<file path="src/rtl/cpu_pkg.sv">
// Shared definitions for the instruction sequencer: FSM state encoding,
// opcode constants, branch-type codes and small opcode classifiers.
package cpu_pkg;

  typedef enum logic [2:0] {
    ST_IDLE   = 3'd0,
    ST_FETCH  = 3'd1,
    ST_DECODE = 3'd2,
    ST_EXEC   = 3'd3,
    ST_MEM    = 3'd4,
    ST_WB     = 3'd5,
    ST_FAULT  = 3'd6
  } state_t;

  localparam logic [4:0] OP_LD      = 5'd16;
  localparam logic [4:0] OP_ST      = 5'd17;
  localparam logic [4:0] OP_BZ      = 5'd18;
  localparam logic [4:0] OP_BNZ     = 5'd19;
  localparam logic [4:0] OP_JMP     = 5'd20;
  localparam logic [4:0] OP_JMR     = 5'd21;
  localparam logic [4:0] OP_NOP_MIN = 5'd22;

  localparam logic [1:0] BR_BZ  = 2'b00;
  localparam logic [1:0] BR_BNZ = 2'b01;
  localparam logic [1:0] BR_JMP = 2'b10;
  localparam logic [1:0] BR_JMR = 2'b11;

  function automatic logic is_mem_op(input logic [4:0] op);
    return (op == OP_LD) || (op == OP_ST);
  endfunction

  function automatic logic is_branch_op(input logic [4:0] op);
    return (op >= OP_BZ) && (op <= OP_JMR);
  endfunction

  // Opcodes 22..31 are reserved and behave as NOP (no register write).
  function automatic logic is_nop_op(input logic [4:0] op);
    return (op >= OP_NOP_MIN);
  endfunction

endpackage

</file>
<file path="src/rtl/branch_unit.sv">
// Combinational branch-target computation. Conditional branches fall
// through to pc+1 when not taken; all arithmetic wraps at 16 bits.
module branch_unit
  import cpu_pkg::*;
(
  input  logic [1:0]  br_type,
  input  logic        zero,
  input  logic [15:0] pc,
  input  logic [15:0] im_offset,
  input  logic [15:0] jmr_target,
  output logic [15:0] target
);

  logic [15:0] rel_target;
  logic [15:0] seq_target;

  assign rel_target = pc + im_offset;
  assign seq_target = pc + 16'd1;

  // Select the next PC according to the branch type and zero flag.
  always_comb begin
    target = seq_target;
    case (br_type)
      BR_BZ: begin
        if (zero) target = rel_target;
        else      target = seq_target;
      end
      BR_BNZ: begin
        if (!zero) target = rel_target;
        else       target = seq_target;
      end
      BR_JMP:  target = rel_target;
      BR_JMR:  target = jmr_target;
      default: target = seq_target;
    endcase
  end

endmodule

</file>
<file path="src/rtl/pc_sequencer.sv">
// Instruction sequencer: fetch / decode / execute / memory / write-back FSM
// owning the program counter and instruction register.
// Optional feature macro: SEQ_TIMEOUT_EN -- when defined, a wait counter in
// FETCH and MEM sends the FSM to a sticky FAULT state after TIMEOUT_CYC
// cycles without an ack. When undefined, waits are unbounded and fault=0.
module pc_sequencer
  import cpu_pkg::*;
#(
  parameter logic [15:0] RESET_PC    = 16'h0000,
  parameter int          TIMEOUT_CYC = 15
) (
  input  logic        clk,
  input  logic        rst,
  input  logic        run,
  output logic        imem_req,
  output logic [15:0] imem_addr,
  input  logic        imem_ack,
  input  logic [31:0] imem_rdata,
  output logic [31:0] ir,
  input  logic [1:0]  br_type,
  input  logic [15:0] im_offset,
  input  logic        load_en,
  input  logic        write_en,
  input  logic        zero,
  input  logic [15:0] jmr_target,
  output logic        dmem_req,
  input  logic        dmem_ack,
  output logic        reg_we,
  output logic        dmem_we,
  output logic [15:0] pc,
  output logic        busy,
  output logic        fault
);

  state_t      state;
  state_t      next_state;
  logic [4:0]  opcode;
  logic [15:0] br_target;
  logic        timeout_hit;

  assign opcode    = ir[31:27];
  assign imem_addr = pc;

  branch_unit u_branch_unit (
    .br_type    (br_type),
    .zero       (zero),
    .pc         (pc),
    .im_offset  (im_offset),
    .jmr_target (jmr_target),
    .target     (br_target)
  );

`ifdef SEQ_TIMEOUT_EN
  logic [15:0] wait_cnt;

  assign timeout_hit = (wait_cnt == 16'(TIMEOUT_CYC - 1));

  // Count consecutive cycles spent waiting for an ack in FETCH or MEM.
  always_ff @(posedge clk) begin
    if (rst) begin
      wait_cnt <= 16'd0;
    end else if (((state == ST_FETCH) || (state == ST_MEM)) && (next_state == state)) begin
      wait_cnt <= wait_cnt + 16'd1;
    end else begin
      wait_cnt <= 16'd0;
    end
  end
`else
  assign timeout_hit = 1'b0;
`endif

  // State register; reset wins over every other input.
  always_ff @(posedge clk) begin
    if (rst) state <= ST_IDLE;
    else     state <= next_state;
  end

  // Next-state logic. run is only consulted in IDLE, WB and branch EXEC.
  always_comb begin
    next_state = state;
    case (state)
      ST_IDLE: begin
        if (run) next_state = ST_FETCH;
        else     next_state = ST_IDLE;
      end
      ST_FETCH: begin
        if (imem_ack)         next_state = ST_DECODE;
        else if (timeout_hit) next_state = ST_FAULT;
        else                  next_state = ST_FETCH;
      end
      ST_DECODE: next_state = ST_EXEC;
      ST_EXEC: begin
        if (is_mem_op(opcode))         next_state = ST_MEM;
        else if (is_branch_op(opcode)) next_state = run ? ST_FETCH : ST_IDLE;
        else                           next_state = ST_WB;
      end
      ST_MEM: begin
        if (dmem_ack)         next_state = ST_WB;
        else if (timeout_hit) next_state = ST_FAULT;
        else                  next_state = ST_MEM;
      end
      ST_WB:    next_state = run ? ST_FETCH : ST_IDLE;
      ST_FAULT: next_state = ST_FAULT;
      default:  next_state = ST_IDLE;
    endcase
  end

  // PC and instruction register updates: load IR on fetch ack, redirect PC
  // on a branch in EXEC, advance PC in WB.
  always_ff @(posedge clk) begin
    if (rst) begin
      pc <= RESET_PC;
      ir <= 32'd0;
    end else begin
      case (state)
        ST_FETCH: begin
          if (imem_ack) ir <= imem_rdata;
        end
        ST_EXEC: begin
          if (is_branch_op(opcode)) pc <= br_target;
        end
        ST_WB:   pc <= pc + 16'd1;
        default: begin
          pc <= pc;
          ir <= ir;
        end
      endcase
    end
  end

  // Moore-style outputs decoded from the current state.
  always_comb begin
    imem_req = 1'b0;
    dmem_req = 1'b0;
    dmem_we  = 1'b0;
    reg_we   = 1'b0;
    busy     = 1'b1;
    fault    = 1'b0;
    case (state)
      ST_IDLE:   busy = 1'b0;
      ST_FETCH:  imem_req = 1'b1;
      ST_DECODE: busy = 1'b1;
      ST_EXEC:   busy = 1'b1;
      ST_MEM: begin
        dmem_req = 1'b1;
        dmem_we  = write_en;
      end
      ST_WB:     reg_we = load_en & ~is_nop_op(opcode);
      ST_FAULT: begin
        busy  = 1'b0;
        fault = 1'b1;
      end
      default:   busy = 1'b0;
    endcase
  end

endmodule

</file>
<file path="config.mk">
export PLATFORM = asap7
export DESIGN_NAME = pc_sequencer
export DESIGN_NICKNAME = d
export VERILOG_FILES = /design/src/rtl/cpu_pkg.sv /design/src/rtl/branch_unit.sv /design/src/rtl/pc_sequencer.sv
export SDC_FILE = /design/constraint.sdc
export NUM_CORES = 1
export LEC_CHECK = 0
export BUFFER_PORTS_ARGS = -buffer_cell BUFx2_ASAP7_75t_R
export CORE_ASPECT_RATIO = 2
export CORE_MARGIN = 1
export CORE_UTILIZATION = 46
export CORNER = WC
export DETAILED_ROUTE_END_ITERATION = 12
export PLACE_DENSITY = 0.74
export SKIP_LAST_GASP = 1
export SYNTH_ARGS = -nofsm -noshare
export SYNTH_HDL_FRONTEND = slang
export SYNTH_SLANG_ARGS = --single-unit
</file>
<file path="constraint.sdc">
# times in ps, capacitances in fF
create_clock -name clk -period 1330 [get_ports clk]
set_input_delay 266 -clock clk [delete_from_list [all_inputs] [get_ports clk]]
set_output_delay 266 -clock clk [all_outputs]
set_load 5 [all_outputs]
</file>
<file path="asap7_excerpts/config.mk">
# Excerpt of asap7/config.mk
# The design's config.mk overrides what is set with ?=.
export DONT_USE_CELLS          = *x1p*_ASAP7* *xp*_ASAP7*
export DONT_USE_CELLS          += SDF* ICG*
export MIN_ROUTING_LAYER       ?= M2
export MIN_CLK_ROUTING_LAYER   ?= M4
export MAX_ROUTING_LAYER       ?= M7
</file>
<file path="asap7_excerpts/tech.lef">
# Excerpt of asap7/lef/asap7_tech_1x_201209.lef
LAYER M1
  TYPE ROUTING ;
  DIRECTION VERTICAL ;
  PITCH 0.036 ;
  WIDTH 0.018 ;
END M1
LAYER M2
  TYPE ROUTING ;
  DIRECTION HORIZONTAL ;
  WIDTH 0.018 ;
  PITCH 0.045 0.036 ;
END M2
LAYER M3
  TYPE ROUTING ;
  DIRECTION VERTICAL ;
  PITCH 0.036 ;
  WIDTH 0.018 ;
END M3
LAYER M4
  TYPE ROUTING ;
  DIRECTION HORIZONTAL ;
  PITCH 0.048 ;
  WIDTH 0.024 ;
END M4
LAYER M5
  TYPE ROUTING ;
  DIRECTION VERTICAL ;
  PITCH 0.048 ;
  WIDTH 0.024 ;
END M5
LAYER M6
  TYPE ROUTING ;
  DIRECTION HORIZONTAL ;
  PITCH 0.064 ;
  WIDTH 0.032 ;
END M6
LAYER M7
  TYPE ROUTING ;
  DIRECTION VERTICAL ;
  PITCH 0.064 ;
  WIDTH 0.032 ;
  TYPE ROUTING ;
  DIRECTION VERTICAL ;
END M7
# Excerpt of asap7/lef/asap7sc7p5t_28_R_1x_220121a.lef
SITE asap7sc7p5t
  CLASS CORE ;
  SIZE 0.054 BY 0.270 ;
END asap7sc7p5t
</file>
<file path="asap7_excerpts/setRC.tcl">
# Excerpt of asap7/setRC.tcl
# kohm/um and fF/um, for estimates until the routed wires are extracted.
set_layer_rc -layer M2 -resistance 4.62311E-02 -capacitance 1.84542E-01
set_layer_rc -layer M3 -resistance 3.63251E-02 -capacitance 1.53955E-01
set_layer_rc -layer M4 -resistance 2.03083E-02 -capacitance 1.89434E-01
set_layer_rc -layer M5 -resistance 1.93005E-02 -capacitance 1.71593E-01
set_layer_rc -layer M6 -resistance 1.18619E-02 -capacitance 1.76146E-01
set_layer_rc -layer M7 -resistance 1.25311E-02 -capacitance 1.47030E-01
set_wire_rc -signal -resistance 3.23151E-02 -capacitance 1.73323E-01
set_wire_rc -clock -resistance 5.13971E-02 -capacitance 1.44549E-01
</file>
<file path="asap7_excerpts/cells.lib">
/* Parts of the Liberty data used for synthesis and timing (excerpt, values as in the source).
   Cells: for some kinds of gate, the type with the most instances after synthesis of run 1. It also
   covers part of the worst setup path after layout of run 1. Delay tables are given for some arcs
   of that path. All files have the units and conditions of the first. Everything else is left out.
   */
/* asap7/lib/NLDM/asap7sc7p5t_AO_RVT_SS_nldm_211120.lib.gz */
library (asap7sc7p5t_AO_RVT_SS_nldm_211120) {
  delay_model : table_lookup;
  capacitive_load_unit (1,ff);
  leakage_power_unit : "1pW";
  time_unit : "1ps";
  voltage_unit : "1V";
  input_threshold_pct_fall : 50;
  input_threshold_pct_rise : 50;
  nom_temperature : 100;
  nom_voltage : 0.63;
  output_threshold_pct_fall : 50;
  output_threshold_pct_rise : 50;
  slew_lower_threshold_pct_fall : 10;
  slew_lower_threshold_pct_rise : 10;
  slew_upper_threshold_pct_fall : 90;
  slew_upper_threshold_pct_rise : 90;
  operating_conditions (PVT_0P63V_100C) {
    process : 1;
    temperature : 100;
    voltage : 0.63;
  }
  cell (AO21x1_ASAP7_75t_R) {
    area : 0.08748;
    leakage_power () {
      value : 1595.57;
    }
    pin (Y) {
      direction : output;
      function : "(A1 * A2) + (B)";
      max_capacitance : 46.08;
    }
    pin (A1) {
      direction : input;
      capacitance : 0.514506;
    }
    pin (A2) {
      direction : input;
      capacitance : 0.528252;
    }
    pin (B) {
      direction : input;
      capacitance : 0.529141;
    }
  }
}
/* asap7/lib/NLDM/asap7sc7p5t_INVBUF_RVT_SS_nldm_220122.lib.gz */
library (asap7sc7p5t_INVBUF_RVT_SS_nldm_211120) {
  lu_table_template (delay_template_7x7_x1) {
    variable_1 : input_net_transition;
    variable_2 : total_output_net_capacitance;
  }
  cell (BUFx2_ASAP7_75t_R) {
    area : 0.0729;
    leakage_power () {
      value : 1885.9;
    }
    pin (Y) {
      direction : output;
      function : "A";
      max_capacitance : 92.16;
      timing () {
        related_pin : "A";
        timing_sense : positive_unate;
        timing_type : combinational;
        cell_rise (delay_template_7x7_x1) {
          index_1 ("5, 10, 20, 40, 80, 160, 320");
          index_2 ("1.44, 2.88, 5.76, 11.52, 23.04, 46.08, 92.16");
          values ( \
            "24.4071, 29.7048, 39.3654, 58.0474, 95.0163, 168.819, 316.285", \
            "26.3042, 31.6256, 41.1868, 59.9505, 96.839, 170.67, 318.201", \
            "29.897, 35.1704, 44.8399, 63.53, 100.531, 174.337, 321.807", \
            "36.702, 41.9959, 51.6744, 70.2806, 107.291, 181.112, 328.579", \
            "46.8935, 52.3365, 62.1418, 80.8792, 117.768, 191.583, 339.081", \
            "60.9308, 66.7068, 76.5867, 95.437, 132.318, 205.994, 353.48", \
            "79.8397, 86.3696, 96.8407, 115.442, 152.355, 226.391, 373.977" \
          );
        }
      }
    }
    pin (A) {
      direction : input;
      capacitance : 0.5065;
    }
  }
  cell (INVx1_ASAP7_75t_R) {
    area : 0.04374;
    leakage_power () {
      value : 707.158;
    }
    pin (Y) {
      direction : output;
      function : "!A";
      max_capacitance : 46.08;
    }
    pin (A) {
      direction : input;
      capacitance : 0.578766;
    }
  }
}
/* asap7/lib/NLDM/asap7sc7p5t_SEQ_RVT_SS_nldm_220123.lib */
library (asap7sc7p5t_SEQ_RVT_SS_nldm_220123) {
  lu_table_template (delay_template_7x7) {
    variable_1 : input_net_transition;
    variable_2 : total_output_net_capacitance;
  }
  cell (DFFHQNx1_ASAP7_75t_R) {
    area : 0.2916;
    pin (QN) {
      direction : output;
      function : "IQN";
      max_capacitance : 46.08;
      timing () {
        related_pin : "CLK";
        timing_sense : non_unate;
        timing_type : rising_edge;
        cell_fall (delay_template_7x7) {
          index_1 ("5, 10, 20, 40, 80, 160, 320");
          index_2 ("0.72, 1.44, 2.88, 5.76, 11.52, 23.04, 46.08");
          values ( \
            "68.9433, 77.2515, 90.3294, 109.369, 140.568, 197.644, 309.42", \
            "70.7562, 79.0601, 92.1511, 111.196, 142.39, 199.458, 311.233", \
            "74.375, 82.6789, 95.7604, 114.813, 145.952, 203.077, 314.854", \
            "81.2066, 89.5065, 102.591, 121.647, 152.842, 209.916, 321.694", \
            "91.8459, 100.137, 113.216, 132.27, 163.476, 220.554, 332.333", \
            "106.723, 115.02, 128.135, 147.19, 178.431, 235.508, 347.295", \
            "127.73, 135.986, 149.019, 168.13, 199.333, 256.593, 368.331" \
          );
        }
      }
    }
    pin (CLK) {
      direction : input;
      capacitance : 0.446638;
    }
    pin (D) {
      direction : input;
      capacitance : 0.524726;
    }
    ff (IQN,IQNN) {
      clocked_on : "CLK";
      next_state : "!D";
    }
  }
}
</file>
Word level (Yosys, flattened, before mapping)
Index checks and enable logic that the tools add are counted.
{ "totals": {"wordCells": 48, "regBits": 51, "output_inout_bits": 70, "input_bits": 74} }
{ "op_classes": {"bitwise": 2, "n_eq_ne": 12, "n_reduce_logical": 9, "mux": 17, "n_lt_le_gt_ge": 3, "add_sub_neg": 2} }
{ "op_table": {"columns": ["op", "n"], "rows": [
  ["$pmux W16 S4", 1],
  ["$mux W16", 3],
  ["$pmux W16 S2", 1],
  ["$pmux W3 S6", 1],
  ["$add A16 B1 Y16 const B", 1],
  ["$add A16 B16 Y16", 1],
  ["$eq A5 B5 Y1 const B", 2],
  ["$ge A5 B5 Y1 const B", 2],
  ["$eq A3 B3 Y1 const B", 3],
  ["$mux W1", 8],
  ["$eq A3 B2 Y1 const B", 2],
  ["$mux W3", 2],
  ["$le A5 B5 Y1 const B", 1],
  ["$reduce_or A5 Y1", 1],
  ["$eq A2 B2 Y1 const B", 2],
  ["$reduce_and A2 Y1", 2],
  ["$eq A3 B1 Y1 const B", 1],
  ["$logic_not A3 Y1", 1],
  ["$eq A2 B1 Y1 const B", 1],
  ["$logic_not A2 Y1", 1],
  ["$mux W2", 1],
  ["$ne A2 B2 Y1 const B", 1],
  ["$reduce_bool A2 Y1", 1],
  ["$reduce_or A2 Y1", 1],
  ["4 further kinds", 4]
]} }

Depth between registers and ports, before layout
Gate-level depths: netlist of run 1.
{ "depth": {"word_depth": 5, "ltp_mapped": 12} }

Modules after synthesis
Synthesis of run 1 repeated with hierarchy kept, for this count alone.
{ "unflattened": {"cells_unflattened": 546, "area_unflattened_um2": 64.050} }
{ "modules_own_cells": {"columns": ["module", "area_per_inst_um2", "cells_per_inst", "n_inst"], "rows": [
  ["pc_sequencer", 41.757, 365, 1],
  ["branch_unit", 22.293, 181, 1]
]} }

Least setup slack after synthesis of run 1
Ideal clock, no wire load.
{ "synth_path": {"path_type": "input-to-reg", "from": "input im_offset[1]", "to": "register pc[10], in the netlist imem_addr[10]", "slack_ps": 655.9, "path_buffers": 1, "stages": 10, "t_arrival_ps": 646.5, "setup_time_ps": 27.6, "path_cell_list": "INVx1 > FAx1 > AO21x1 > AO221x1 > AND2x2 > AO221x1 > XOR2x2 > AO21x1 > AO32x1 > BUFx2"} }
{ "synth_between": {"elab_chain_cells": 5, "elab_cells_between_ends": 6, "cone_classes": "add/sub (1); mux (5)"} }
{ "synth_rtl": {"columns": ["item", "line", "text"], "rows": [
  ["from (decl)", "pc_sequencer.sv:21", "input logic [15:0] im_offset,"],
  ["$add A16 B16 Y16 *", "branch_unit.sv:17", "assign rel_target = pc + im_offset;"],
  ["$mux W16, on equally long branches", "branch_unit.sv:29, branch_unit.sv:25", null],
  ["$pmux W16 S4 *", "branch_unit.sv:23", "case (br_type)"],
  ["$mux W16 *", "pc_sequencer.sv:120", "if (is_branch_op(opcode)) pc <= br_target;"],
  ["$pmux W16 S2 *", "pc_sequencer.sv:115", "case (state)"],
  ["to (signal assigned)", "pc_sequencer.sv:120", null],
  ["to (signal assigned)", "pc_sequencer.sv:122", "ST_WB: pc <= pc + 16'd1;"],
  ["to (signal assigned)", "pc_sequencer.sv:124", "pc <= pc;"],
  ["to (decl)", "pc_sequencer.sv:30", "output logic [15:0] pc,"]
]} }
Mark *: on every way between the ends. The rest lies on a longest branch, timed or not. The select of a mux whose other input is x is not followed.
A chain may end at the register's enable or synchronous reset.

Worst setup path in the final report of run 1
{ "layout_path": {"from": "register state[2]", "to": "output reg_we"} }
{ "layout_between": {"elab_chain_cells": 2} }
{ "layout_rtl": {"columns": ["item", "line", "text"], "rows": [
  ["from (decl)", "pc_sequencer.sv:35", "state_t state;"],
  ["from (signal assigned)", "pc_sequencer.sv:75", "else state <= next_state;"],
  ["$eq A3 B3 Y1", "pc_sequencer.sv:139", "case (state)"],
  ["$mux W1", "pc_sequencer.sv:139", null],
  ["to (decl)", "pc_sequencer.sv:28", "output logic reg_we,"]
]} }
Every way passes these cells.

Use of the excerpt's cells after synthesis of run 1
{ "synth_cell_usage": {"columns": ["cell", "n", "total_area_um2"], "rows": [
  ["BUFx2", 82, 5.978],
  ["INVx1", 70, 3.062],
  ["AO21x1", 59, 5.161],
  ["DFFHQNx1", 51, 14.872],
  ["other types (31)", 253, 29.262],
  ["total", 515, 58.335]
]} }

Slew, load and delay along the final worst setup path of run 1
Loads are pin plus wire capacitance. Wire resistance can move a delay away from a plain table lookup.
{ "layout_path_start": {"path_type": "reg-to-output", "launch_clk_at_ps": 87.4} }
{ "layout_path_arcs": {"columns": ["cell", "arc", "edges", "input_wire_delay_ps", "input_transition_ps", "load_fF", "arc_delay_ps"], "rows": [
  ["DFFHQNx1", "CLK to QN", "rise to fall", 0.0, 49.6, 4.55, 115.9],
  ["INVx1", "A to Y", "fall to rise", 0.4, 73.9, 7.11, 76.6],
  ["AND3x1", "A to Y", "rise to rise", 0.3, 115.5, 3.80, 79.6],
  ["OA211x2", "B to Y", "rise to rise", 0.2, 65.4, 0.52, 49.5],
  ["BUFx2", "A to Y", "rise to rise", 0.0, 17.0, 5.88, 43.2]
]} }
{ "layout_capture": {"t_arrival_ps": 454.9, "required_ps": 1064.0, "slack_ps": 609.1} }

==> results.txt, run 1 <==
----------------------------------------------------
[Run status]
  Result of the run ... completed

[STA]
  Unrepaired setup endpoints after global routing ... false
  Post-route clock skew ... 7.481 ps
  Endpoints failing setup ... 0
  Final worst hold slack ... 113.1 ps
  Final worst-path setup slack ... 609.1 ps
  Final count of pins violating max slew ... 0
  Final-layout setup total negative slack ... 0 ps
  Final Hold Fails ... 0
  Pin slew with the least headroom to its limit ... 238.9 ps
  Worst rel slew slack ... 0.2534
  Peak Freq ... 1.387 GHz
  Fin crit share ... 0.5420
  Final Critical Period ... 720.9 ps

[Detailed routing]
  Top routing layer in use ... M5
  Initial detailed-routing violation count ... 171
  Detailed-routing iteration count for the pre-antenna-repair pass ... 4
  M2 Wirelength ... 443 um
  Routed wl M3 ... 798 um
  Remaining routing DRC violations ... 0
  Post-DRT Antenna Nets ... 0
  DR WL M4 ... 150 um
  Wire length reported by the detailed router ... 1489 um
  Overall via count from detail_route ... 4,876
  Vias/cell ... 6.956
  Routed WL per cell ... 2.124 um

[CTS]
  Library cell used as clock root buffer ... BUFx4_ASAP7_75t_R
  Number of clock buffers inserted by TritonCTS ... 5
  Number of setup buffers added after CTS ... 0
  Clock latency reported for the late side of the worst-skew pair ... 89 ps
  Htree depth ... 2
  # hold bufs at CTS ... 0
  Maximum root-to-sink buffer count ... 2
  Clock tree from TritonCTS ... built
  PostCTS Resize Cnt ... 0
  Post-CTS clock slew at the launch and capture registers of the worst setup and hold paths ... 50 ps
  Count of clock tree sinks ... 51

[Power]
  Power density over cell area ... 1395 nW/um^2
  Post-route total power ... 94.36 uW
  Worst VDD drop ... 0.5712 mV
  Fraction of power spent switching nets ... 0.3123
  Internal power consumption ... 64.01 uW
  Clock share of power ... 0.278
  Leakage power of the design ... 0.8861 uW
  Share of total power in combinational logic ... 0.300
  Sequential fraction of design power ... 0.423
  Net switching power of the design ... 29.47 uW

[Synthesis]
  Distinct cells, synth ... 35
  Post-synthesis net count ... 590
  Total number of yosys warnings ... 1
  Average cell area after synthesis ... 0.1133 um^2
  Portion of the post-synthesis area used by sequential elements ... 0.2549
  Mapped Cells ... 515
  #FFs+latches synth ... 51
  Total standard cell area after synthesis ... 58.34 um^2

[Die]
  Y dimension of the die ... 17.92 um
  Number of rows created at floorplan ... 58
  Full die area ... 178.6 um^2
  Initial Utilization ... 0.4725
  Boundary pin count ... 144
  Horizontal extent of the die ... 9.962 um
  CORE AREA ... 123.5 um^2

[Global route]
  Largest net degree at the start of global routing ... 50
  Vias in the first global route ... 4,826
  Total GRT Usage ... 0.09962
  Total grt overflow ... 0
  First-pass GRT wire length ... 2283 um

[Setup path]
  Critical register-to-register path startpoint ... imem_addr[3]$_SDFFE_PP0P_
  Capturing element of the worst setup path ... reg_we
  Crit path from ... state[2]$_SDFF_PP0_
  Worst reg-to-reg setup slack ... 675 ps
  Nature of the critical path startpoint ... register
  Critical path data required time ... 1064 ps
  Cell depth of the worst flop-to-flop path ... 8
  Maximum fanout count along the critical path ... 9
  Crit path DAT ... 455 ps
  Kind of critical path ... register to output pin
  Worst setup EP type ... output pin
  FF-to-FF End ... imem_addr[14]$_SDFFE_PP0P_

[Finish]
  Final std cell area, no fill ... 67.65 um^2
  Number of antenna diodes ... 0
  Ratio of cells with drive above 1 in the final layout ... 0.4957
  Flip-flop and latch area ... 14.87 um^2
  Multi-input gate area ... 34.34 um^2
  Final layout net count ... 659
  Synthesis-to-finish area growth ... 15.97%
  Top library cells by usage in the layout, fill and taps aside ... BUFx2_ASAP7_75t_R (145), INVx1_ASAP7_75t_R (69), AO21x1_ASAP7_75t_R (59), DFFHQNx1_ASAP7_75t_R (51), OA211x2_ASAP7_75t_R (48)
  Leading cell type in the layout, fill and taps excluded ... BUFx2_ASAP7_75t_R
  Layout fillers ... 695

[Flow run]
  Max-cap check violation count ... 0

[Placement]
  Pre-CTS WS ... 610.0 ps
  Post-Place Cell Area ... 66.24 um^2
  RD Place Congestion ... 0.5938
  Input/output buffers ... 143
  Dpl hpwl ... 1179 um

[Min path]
  Type of the most critical hold path ... register to register

----------------------------------------------------
==> cell usage after synthesis <==
library cell          count  share of area
FAx1_ASAP7_75t_R          1         0.0035
OR5x1_ASAP7_75t_R         4         0.0080
AO22x1_ASAP7_75t_R        8          0.018
AO21x1_ASAP7_75t_R       59          0.088
OA22x2_ASAP7_75t_R        1         0.0025
OAI21x1_ASAP7_75t_R       4         0.0080
OR3x1_ASAP7_75t_R        16          0.024
AND3x1_ASAP7_75t_R       15          0.022
XOR2x2_ASAP7_75t_R        8          0.022
OAI22x1_ASAP7_75t_R       3         0.0075
OA211x2_ASAP7_75t_R      48          0.096
XNOR2x1_ASAP7_75t_R       1         0.0030
BUFx2_ASAP7_75t_R        82           0.10
OA222x2_ASAP7_75t_R       2         0.0060
NOR3x1_ASAP7_75t_R        2         0.0055
XNOR2x2_ASAP7_75t_R      19          0.052
AOI211x1_ASAP7_75t_R      1         0.0030
NAND3x1_ASAP7_75t_R       2         0.0055
AOI21x1_ASAP7_75t_R       9          0.018
MAJx2_ASAP7_75t_R         7          0.016
DFFHQNx1_ASAP7_75t_R     51           0.25
AO211x2_ASAP7_75t_R       1         0.0040
NAND2x1_ASAP7_75t_R      15          0.022
AO221x1_ASAP7_75t_R       5          0.012
OR4x1_ASAP7_75t_R         3         0.0052
AND2x2_ASAP7_75t_R       25          0.037
INVx1_ASAP7_75t_R        70          0.052
OR2x2_ASAP7_75t_R         6         0.0090
OA33x2_ASAP7_75t_R        1         0.0025
AO32x1_ASAP7_75t_R       16          0.032
OA31x2_ASAP7_75t_R        2         0.0075
OA21x2_ASAP7_75t_R       16          0.028
AOI22x1_ASAP7_75t_R       2         0.0050
NOR2x1_ASAP7_75t_R        9          0.013
BUFx3_ASAP7_75t_R         1         0.0015
==> per-layer routing <==
metal | global-route usage | vias up
M1 | - | 1880
M2 | 0.1689 | 2548
M3 | 0.2257 | 344
M4 | 0.03787 | 104
M5 | 0.04899 | 0
M6 | 0 | 0
M7 | 0 | -
==> cell type report <==
type / count / share of cell area
inverters: 70 / 0.04547
flip-flops and latches: 51 / 0.2198
well taps: 116 / 0.05000
repair buffers: 145 / 0.1562
clock inverters: 2 / 0.006897
clock buffers: 6 / 0.01401
multi-input cells: 311 / 0.5075
==> sequential cells by signal, indices dropped and copies added (netlist names) <==
signal and cells:
ir 32, imem_addr 16, state 3
==> power groups by stage <==
stage | clock network (uW) | logic (uW) | registers [uW]
floorplan | 0 | 23.1 | 41.0
global placement | 0 | 27.9 | 41.5
detailed placement | 0 | 28.2 | 41.5
CTS | 26.5 | 28.3 | 39.9
global route | 27.4 | 29.4 | 40.1
finish | 26.2 | 28.3 | 39.9
==> cells by family after synthesis <==
group / synth area share
flip-flops: 0.2549
XOR/XNOR: 0.07723
AO/OA/AOI/OAI: 0.3389
adder cells (fa/ha/maj): 0.01925
buffers and inverters: 0.1565
AND/OR/NAND/NOR: 0.1532
==> metrics by stage <==
step	util	cells
finish	0.5479	701
global route	0.5479	701
CTS	0.5479	701
detailed placement	0.5365	693
global placement	0.5365	693
floorplan	-	515
==> critical path, cell delays in order, from the launching register on <==
cell and delay [ps]:
DFFHQNx1_ASAP7_75t_R 116, INVx1_ASAP7_75t_R 77, AND3x1_ASAP7_75t_R 80, OA211x2_ASAP7_75t_R 50, BUFx2_ASAP7_75t_R 43
==> worst min path at each step <==
| stage | startpoint | endpoint | cells after the start |
|---|---|---|---|
| finish | imem_addr[15]$_SDFFE_PP0P_ | imem_addr[15]$_SDFFE_PP0P_ | 2 |
| global route | imem_addr[15]$_SDFFE_PP0P_ | imem_addr[15]$_SDFFE_PP0P_ | 2 |
| CTS | imem_addr[15]$_SDFFE_PP0P_ | imem_addr[15]$_SDFFE_PP0P_ | 2 |
| detailed placement | imem_addr[15]$_SDFFE_PP0P_ | imem_addr[15]$_SDFFE_PP0P_ | 2 |
| global placement | imem_addr[15]$_SDFFE_PP0P_ | imem_addr[15]$_SDFFE_PP0P_ | 2 |
| floorplan | imem_addr[15]$_SDFFE_PP0P_ | imem_addr[15]$_SDFFE_PP0P_ | 2 |
Note: power is estimated with default switching activity, not from simulation.
==> inputs of run 2 (changes only) <==
==> constraint.sdc (replaced) <==
# times in ps, capacitances in fF
create_clock -name clk -period 740 [get_ports clk]
set_input_delay 148 -clock clk [delete_from_list [all_inputs] [get_ports clk]]
set_output_delay 148 -clock clk [all_outputs]
set_load 5 [all_outputs]
==> run 2 against run 1 <==
Net effect: utilization about the same; cell count increased by 0.57%; routed wire length decreased by 0.13%; worst hold slack got worse by 30 ps; register-to-register slack got worse by 570 ps; power increased by 77%; clock skew decreased by 1.3 ps; die area unchanged; non-clock buffer count increased by 4; combinational power increased by 80%; highest routed layer unchanged.
==> results.txt, run 2 (same netlist as run 1, synthesis figures left out) <==
----------------------------------------------------
[STA]
  Final-layout setup total negative slack ... 0 ps
  Post-route clock skew ... 6.167 ps
  Fin crit share ... 0.8592
  Final count of pins violating max slew ... 0
  Final Hold Fails ... 0
  Endpoints failing setup ... 0
  Peak Freq ... 1.573 GHz
  Final worst hold slack ... 83.60 ps
  Unrepaired setup endpoints after global routing ... false
  Pin slew with the least headroom to its limit ... 238.8 ps
  Worst rel slew slack ... 0.2536
  Final Critical Period ... 635.8 ps

[Global route]
  Vias in the first global route ... 4,843
  Total grt overflow ... 0
  First-pass GRT wire length ... 2268 um
  Total GRT Usage ... 0.09862
  Largest net degree at the start of global routing ... 50

[Finish]
  Number of antenna diodes ... 0
  Synthesis-to-finish area growth ... 16.00%
  Final layout net count ... 663
  Leading cell type in the layout, fill and taps excluded ... BUFx2_ASAP7_75t_R
  Layout fillers ... 699
  Top library cells by usage in the layout, fill and taps aside ... BUFx2_ASAP7_75t_R (150), INVx1_ASAP7_75t_R (69), AO21x1_ASAP7_75t_R (59), DFFHQNx1_ASAP7_75t_R (51), OA211x2_ASAP7_75t_R (48)
  Ratio of cells with drive above 1 in the final layout ... 0.4992
  Max reg flops ... 32
  Largest Register ... ir

[Detailed routing]
  Routed WL per cell ... 2.109 um
  Overall via count from detail_route ... 4,910
  Vias/cell ... 6.965
  Detailed-routing iteration count for the pre-antenna-repair pass ... 4
  Wire length reported by the detailed router ... 1487 um
  Routed wl M3 ... 833 um
  Post-DRT Antenna Nets ... 0
  Top routing layer in use ... M5
  M2 Wirelength ... 408 um
  DR WL M4 ... 166 um
  Initial detailed-routing violation count ... 117
  Remaining routing DRC violations ... 0

[Die]
  Full die area ... 178.6 um^2
  Horizontal extent of the die ... 9.962 um
  Number of rows created at floorplan ... 58
  Boundary pin count ... 144
  Y dimension of the die ... 17.92 um
  Initial Utilization ... 0.4725
  CORE AREA ... 123.5 um^2

[CTS]
  Post-CTS clock slew at the launch and capture registers of the worst setup and hold paths ... 47 ps
  Htree depth ... 2
  PostCTS Resize Cnt ... 0
  Number of setup buffers added after CTS ... 0
  # hold bufs at CTS ... 0
  Library cell used as clock root buffer ... BUFx4_ASAP7_75t_R
  Clock tree from TritonCTS ... built
  Number of clock buffers inserted by TritonCTS ... 5
  Maximum root-to-sink buffer count ... 2
  Clock latency reported for the late side of the worst-skew pair ... 87 ps
  Count of clock tree sinks ... 51

[Power]
  Power density over cell area ... 2467 nW/um^2
  Clock share of power ... 0.268
  Sequential fraction of design power ... 0.426
  Leakage power of the design ... 0.8908 uW
  Net switching power of the design ... 50.96 uW
  Share of total power in combinational logic ... 0.306
  Fraction of power spent switching nets ... 0.3053
  Worst VDD drop ... 1.029 mV
  Internal power consumption ... 115.1 uW

[Setup path]
  Worst reg-to-reg setup slack ... 104 ps
  Kind of critical path ... register to register
  Critical path data required time ... 807 ps
  Crit path DAT ... 702 ps
  Cell depth of the worst flop-to-flop path ... 8
  Maximum fanout count along the critical path ... 8
  Crit path from ... imem_addr[1]$_SDFFE_PP0P_
  Worst setup EP type ... register
  Critical register-to-register path startpoint ... imem_addr[1]$_SDFFE_PP0P_
  Capturing element of the worst setup path ... imem_addr[14]$_SDFFE_PP0P_
  FF-to-FF End ... imem_addr[14]$_SDFFE_PP0P_
  Nature of the critical path startpoint ... register

[Run status]
  Result of the run ... completed

[Placement]
  Input/output buffers ... 143
  Dpl hpwl ... 1195 um
  RD Place Congestion ... 0.5915

[Flow run]
  Max-cap check violation count ... 0

[Min path]
  Type of the most critical hold path ... input port to register

----------------------------------------------------
==> run 2: cell count changes in the layout (fill, tap and decap cells not counted) <==
cell | before | now
BUFx2_ASAP7_75t_R | 145 | 150
CKINVDCx6p67_ASAP7_75t_R | 1 | 0
==> run 2: cell type report <==
cell class                      count  area, um^2  share of cell area
Clock inverter                      1      0.1166            0.001724
Sequential cell                    51       14.87              0.2198
Multi-Input combinational cell    311       34.34              0.5074
Tap cell                          116       3.383             0.04999
Timing Repair Buffer              149       10.86              0.1605
Inverter                           70       3.076             0.04546
Clock buffer                        7       1.021             0.01508
==> run 2: power groups by stage <==
stage                     logic, uW  registers [uW]  clock network, uW
final                          51.0            71.1               44.8
after global routing           52.9            71.3               47.4
after CTS                      51.0            71.1               45.9
after detailed placement       50.9            74.0                  0
after global placement         50.3            73.9                  0
after floorplan                40.9            73.6                  0
==> run 2: metal layers <==
metal	vias up	global-route usage
M1	1888	-
M2	2560	0.1572
M3	368	0.2357
M4	94	0.04177
M5	0	0.03869
M6	0	0
M7	-	0
==> run 2: stage by stage <==
step	util	total power (uW)	setup slack, ps	cell area (um^2)	std cells
floorplan	-	114.5	142.1	58.33	515
global placement	0.5389	124.3	122.7	66.53	697
detailed placement	0.5389	124.8	113.8	66.53	697
CTS	0.5481	168.1	106.6	67.67	705
global route	0.5481	171.7	95.35	67.67	705
finish	0.5481	166.9	104.2	67.67	705
==> run 2: how the worst min path moves through the flow <==
stage                                from                          to  slack (ps)  cells past startpoint
2_1_floorplan  imem_addr[15]$_SDFFE_PP0P_  imem_addr[15]$_SDFFE_PP0P_         108                      2
3_3_place_gp   imem_addr[15]$_SDFFE_PP0P_  imem_addr[15]$_SDFFE_PP0P_         112                      2
3_5_place_dp   imem_addr[15]$_SDFFE_PP0P_  imem_addr[15]$_SDFFE_PP0P_         113                      2
4_1_cts                               rst  imem_addr[13]$_SDFFE_PP0P_          81                      2
5_1_grt                               rst         state[1]$_SDFF_PP0_          80                      2
6_report                              rst  imem_addr[13]$_SDFFE_PP0P_          84                      2
==> run 2: worst max-delay path, cell delays in order (launching register included) <==
cell                  delay [ps]
DFFHQNx1_ASAP7_75t_R         126
OR5x1_ASAP7_75t_R            101
OR5x1_ASAP7_75t_R            101
OR5x1_ASAP7_75t_R             98
OR2x2_ASAP7_75t_R             50
AO21x1_ASAP7_75t_R            35
NAND2x1_ASAP7_75t_R           18
OA211x2_ASAP7_75t_R           45
OA31x2_ASAP7_75t_R            41
==> inputs of run 3 (changes only) <==
--- a/config.mk
+++ b/config.mk
@@ -6,7 +6,7 @@
 export NUM_CORES = 1
 export LEC_CHECK = 0
 export BUFFER_PORTS_ARGS = -buffer_cell BUFx2_ASAP7_75t_R
-export CORE_ASPECT_RATIO = 2
+export CORE_ASPECT_RATIO = 1.75
 export CORE_MARGIN = 1
 export CORE_UTILIZATION = 46
 export CORNER = WC
==> run 3 against run 2 <==
Net effect: via count fell by 1.6%; cell count fell by 1.4%; register-to-register slack improved by 5 ps; largest power group unchanged; worst hold slack got worse by 1.3 ps; design area down 1.0%.
==> results.txt, run 3 (same netlist as run 1, synthesis figures left out) <==
----------------------------------------------------
[Die]
  Number of rows created at floorplan ... 54
  Horizontal extent of the die ... 10.51 um
  Boundary pin count ... 144
  Full die area ... 177.6 um^2
  Y dimension of the die ... 16.90 um
  Initial Utilization ... 0.4719
  CORE AREA ... 123.6 um^2

[CTS]
  Post-CTS clock slew at the launch and capture registers of the worst setup and hold paths ... 48 ps
  Clock latency reported for the late side of the worst-skew pair ... 86 ps
  Library cell used as clock root buffer ... BUFx4_ASAP7_75t_R
  Count of clock tree sinks ... 51
  Number of setup buffers added after CTS ... 0
  # hold bufs at CTS ... 0
  Number of clock buffers inserted by TritonCTS ... 5
  Clock tree from TritonCTS ... built
  PostCTS Resize Cnt ... 0
  Maximum root-to-sink buffer count ... 2
  Htree depth ... 2

[Power]
  Sequential fraction of design power ... 0.455
  Leakage power of the design ... 0.8805 uW
  Fraction of power spent switching nets ... 0.3217
  Power density over cell area ... 2345 nW/um^2
  Worst VDD drop ... 0.9991 mV
  Share of total power in combinational logic ... 0.320
  Internal power consumption ... 105.7 uW
  Clock share of power ... 0.225
  Net switching power of the design ... 50.52 uW

[Global route]
  Most Used Layer, Global Route ... M3
  Total GRT Usage ... 0.09628
  First-pass GRT wire length ... 2224 um
  M4 Track Usage GR ... 0.02941
  Total grt overflow ... 0
  Largest net degree at the start of global routing ... 50
  Vias in the first global route ... 4,747
  Fraction of M2 tracks used by global routing ... 0.1746
  M3 usage in global routing ... 0.2241

[Run status]
  Result of the run ... completed

[Min path]
  Worst Hold Path EP ... imem_addr[13]$_SDFFE_PP0P_
  Hold depth ... 2
  Launch instance of the worst min-delay path ... rst
  Type of the most critical hold path ... input port to register

[Flow run]
  Max-cap check violation count ... 0

[Finish]
  Leading cell type in the layout, fill and taps excluded ... BUFx2_ASAP7_75t_R
  Top library cells by usage in the layout, fill and taps aside ... BUFx2_ASAP7_75t_R (147), INVx1_ASAP7_75t_R (69), AO21x1_ASAP7_75t_R (59), DFFHQNx1_ASAP7_75t_R (51), OA211x2_ASAP7_75t_R (48)
  Layout fillers ... 680
  Ratio of cells with drive above 1 in the final layout ... 0.4974
  Number of standard cells in the layout, taps in and fillers out ... 695
  Max reg flops ... 32
  Largest Register ... ir
  Synthesis-to-finish area growth ... 14.80%
  Final layout net count ... 661
  Number of antenna diodes ... 0

[STA]
  Final count of pins violating max slew ... 0
  Fin crit share ... 0.8526
  Endpoints failing setup ... 0
  Post-route clock skew ... 6.240 ps
  Pin slew with the least headroom to its limit ... 229.5 ps
  Worst rel slew slack ... 0.2827
  Unrepaired setup endpoints after global routing ... false
  Final Hold Fails ... 0
  Final-layout setup total negative slack ... 0 ps
  Peak Freq ... 1.585 GHz
  Final Critical Period ... 630.9 ps

[Setup path]
  Kind of critical path ... register to register
  Worst reg-to-reg setup slack ... 109 ps
  Critical path data required time ... 808 ps
  Cell depth of the worst flop-to-flop path ... 8
  Worst setup EP type ... register
  Maximum fanout count along the critical path ... 8
  Critical register-to-register path startpoint ... imem_addr[1]$_SDFFE_PP0P_
  Crit path from ... imem_addr[1]$_SDFFE_PP0P_
  FF-to-FF End ... imem_addr[14]$_SDFFE_PP0P_
  Nature of the critical path startpoint ... register
  Crit path DAT ... 699 ps

[Detailed routing]
  DR WL M4 ... 126 um
  Wire length reported by the detailed router ... 1436 um
  Routed wl M3 ... 781 um
  Overall via count from detail_route ... 4,830
  Vias/cell ... 6.950
  Routed WL per cell ... 2.066 um
  M2 Wirelength ... 454 um
  Initial detailed-routing violation count ... 176
  Post-DRT Antenna Nets ... 0
  Detailed-routing iteration count for the pre-antenna-repair pass ... 4
  Remaining routing DRC violations ... 0

[Placement]
  Dpl hpwl ... 1144 um
  Number of placed instances with taps included ... 687
  Input/output buffers ... 143
  RD Place Congestion ... 0.5790

----------------------------------------------------
run 3: cell types whose count changed in the layout (fill, tap and decap cells not counted), sizes merged:
cell / change
INV: +1
BUF: -3
run 3: power by group through the flow:
| stage | logic [uW] | registers (uW) | clock network (uW) |
|---|---|---|---|
| finish | 50.2 | 71.5 | 35.3 |
| global route | 52.2 | 71.7 | 37.7 |
| CTS | 50.1 | 71.5 | 36.2 |
| detailed placement | 49.9 | 74.4 | 0 |
| global placement | 49.4 | 74.3 | 0 |
| floorplan | 40.9 | 73.6 | 0 |
run 3: area by class of cell:
cell class                      count  area [um^2]  share of cell area
Tap cell                          108        3.149             0.04703
Inverter                           70        3.076             0.04594
Timing Repair Buffer              147        10.72              0.1600
Sequential cell                    51        14.87              0.2221
Clock buffer                        6       0.6269            0.009362
Multi-Input combinational cell    311        34.34              0.5127
Clock inverter                      2       0.1895            0.002830
run 3: stage by stage:
step | hold WS (ps) | total power [uW] | setup slack [ps] | utilization | cell area (um^2)
2_1_floorplan | 107.8 | 114.5 | 142.1 | - | 58.33
3_3_place_gp | 112.0 | 123.8 | 124.7 | 0.5352 | 66.15
4_1_cts | 81.67 | 157.8 | 112.1 | 0.5418 | 66.97
6_report | 82.26 | 157.1 | 109.1 | 0.5418 | 66.97
3_5_place_dp | 112.6 | 124.3 | 117.5 | 0.5352 | 66.15
5_1_grt | 81.30 | 161.6 | 96.23 | 0.5418 | 66.97
run 3: worst max path at each step:
stage | to | slack, ps | depth (start not counted)
2_1_floorplan | imem_addr[14]$_SDFFE_PP0P_ | 142 | 8
3_3_place_gp | imem_addr[14]$_SDFFE_PP0P_ | 125 | 8
3_5_place_dp | imem_addr[14]$_SDFFE_PP0P_ | 117 | 8
4_1_cts | imem_addr[14]$_SDFFE_PP0P_ | 112 | 8
5_1_grt | imem_addr[8]$_SDFFE_PP0P_ | 96 | 8
6_report | imem_addr[14]$_SDFFE_PP0P_ | 109 | 8
run 3: metal layers:
layer | vias up | part of all wire
M1 | 1885 | -
M2 | 2526 | 0.32
M3 | 332 | 0.54
M4 | 87 | 0.088
M5 | 0 | 0.052
M6 | 0 | 0
M7 | - | 0
run 3: worst max-delay path, stage by stage (launching register included):
cell and delay [ps]:
DFFHQNx1_ASAP7_75t_R 124, OR5x1_ASAP7_75t_R 102, OR5x1_ASAP7_75t_R 102, OR5x1_ASAP7_75t_R 99, OR2x2_ASAP7_75t_R 51, AO21x1_ASAP7_75t_R 35, NAND2x1_ASAP7_75t_R 16, OA211x2_ASAP7_75t_R 43
OA31x2_ASAP7_75t_R 41
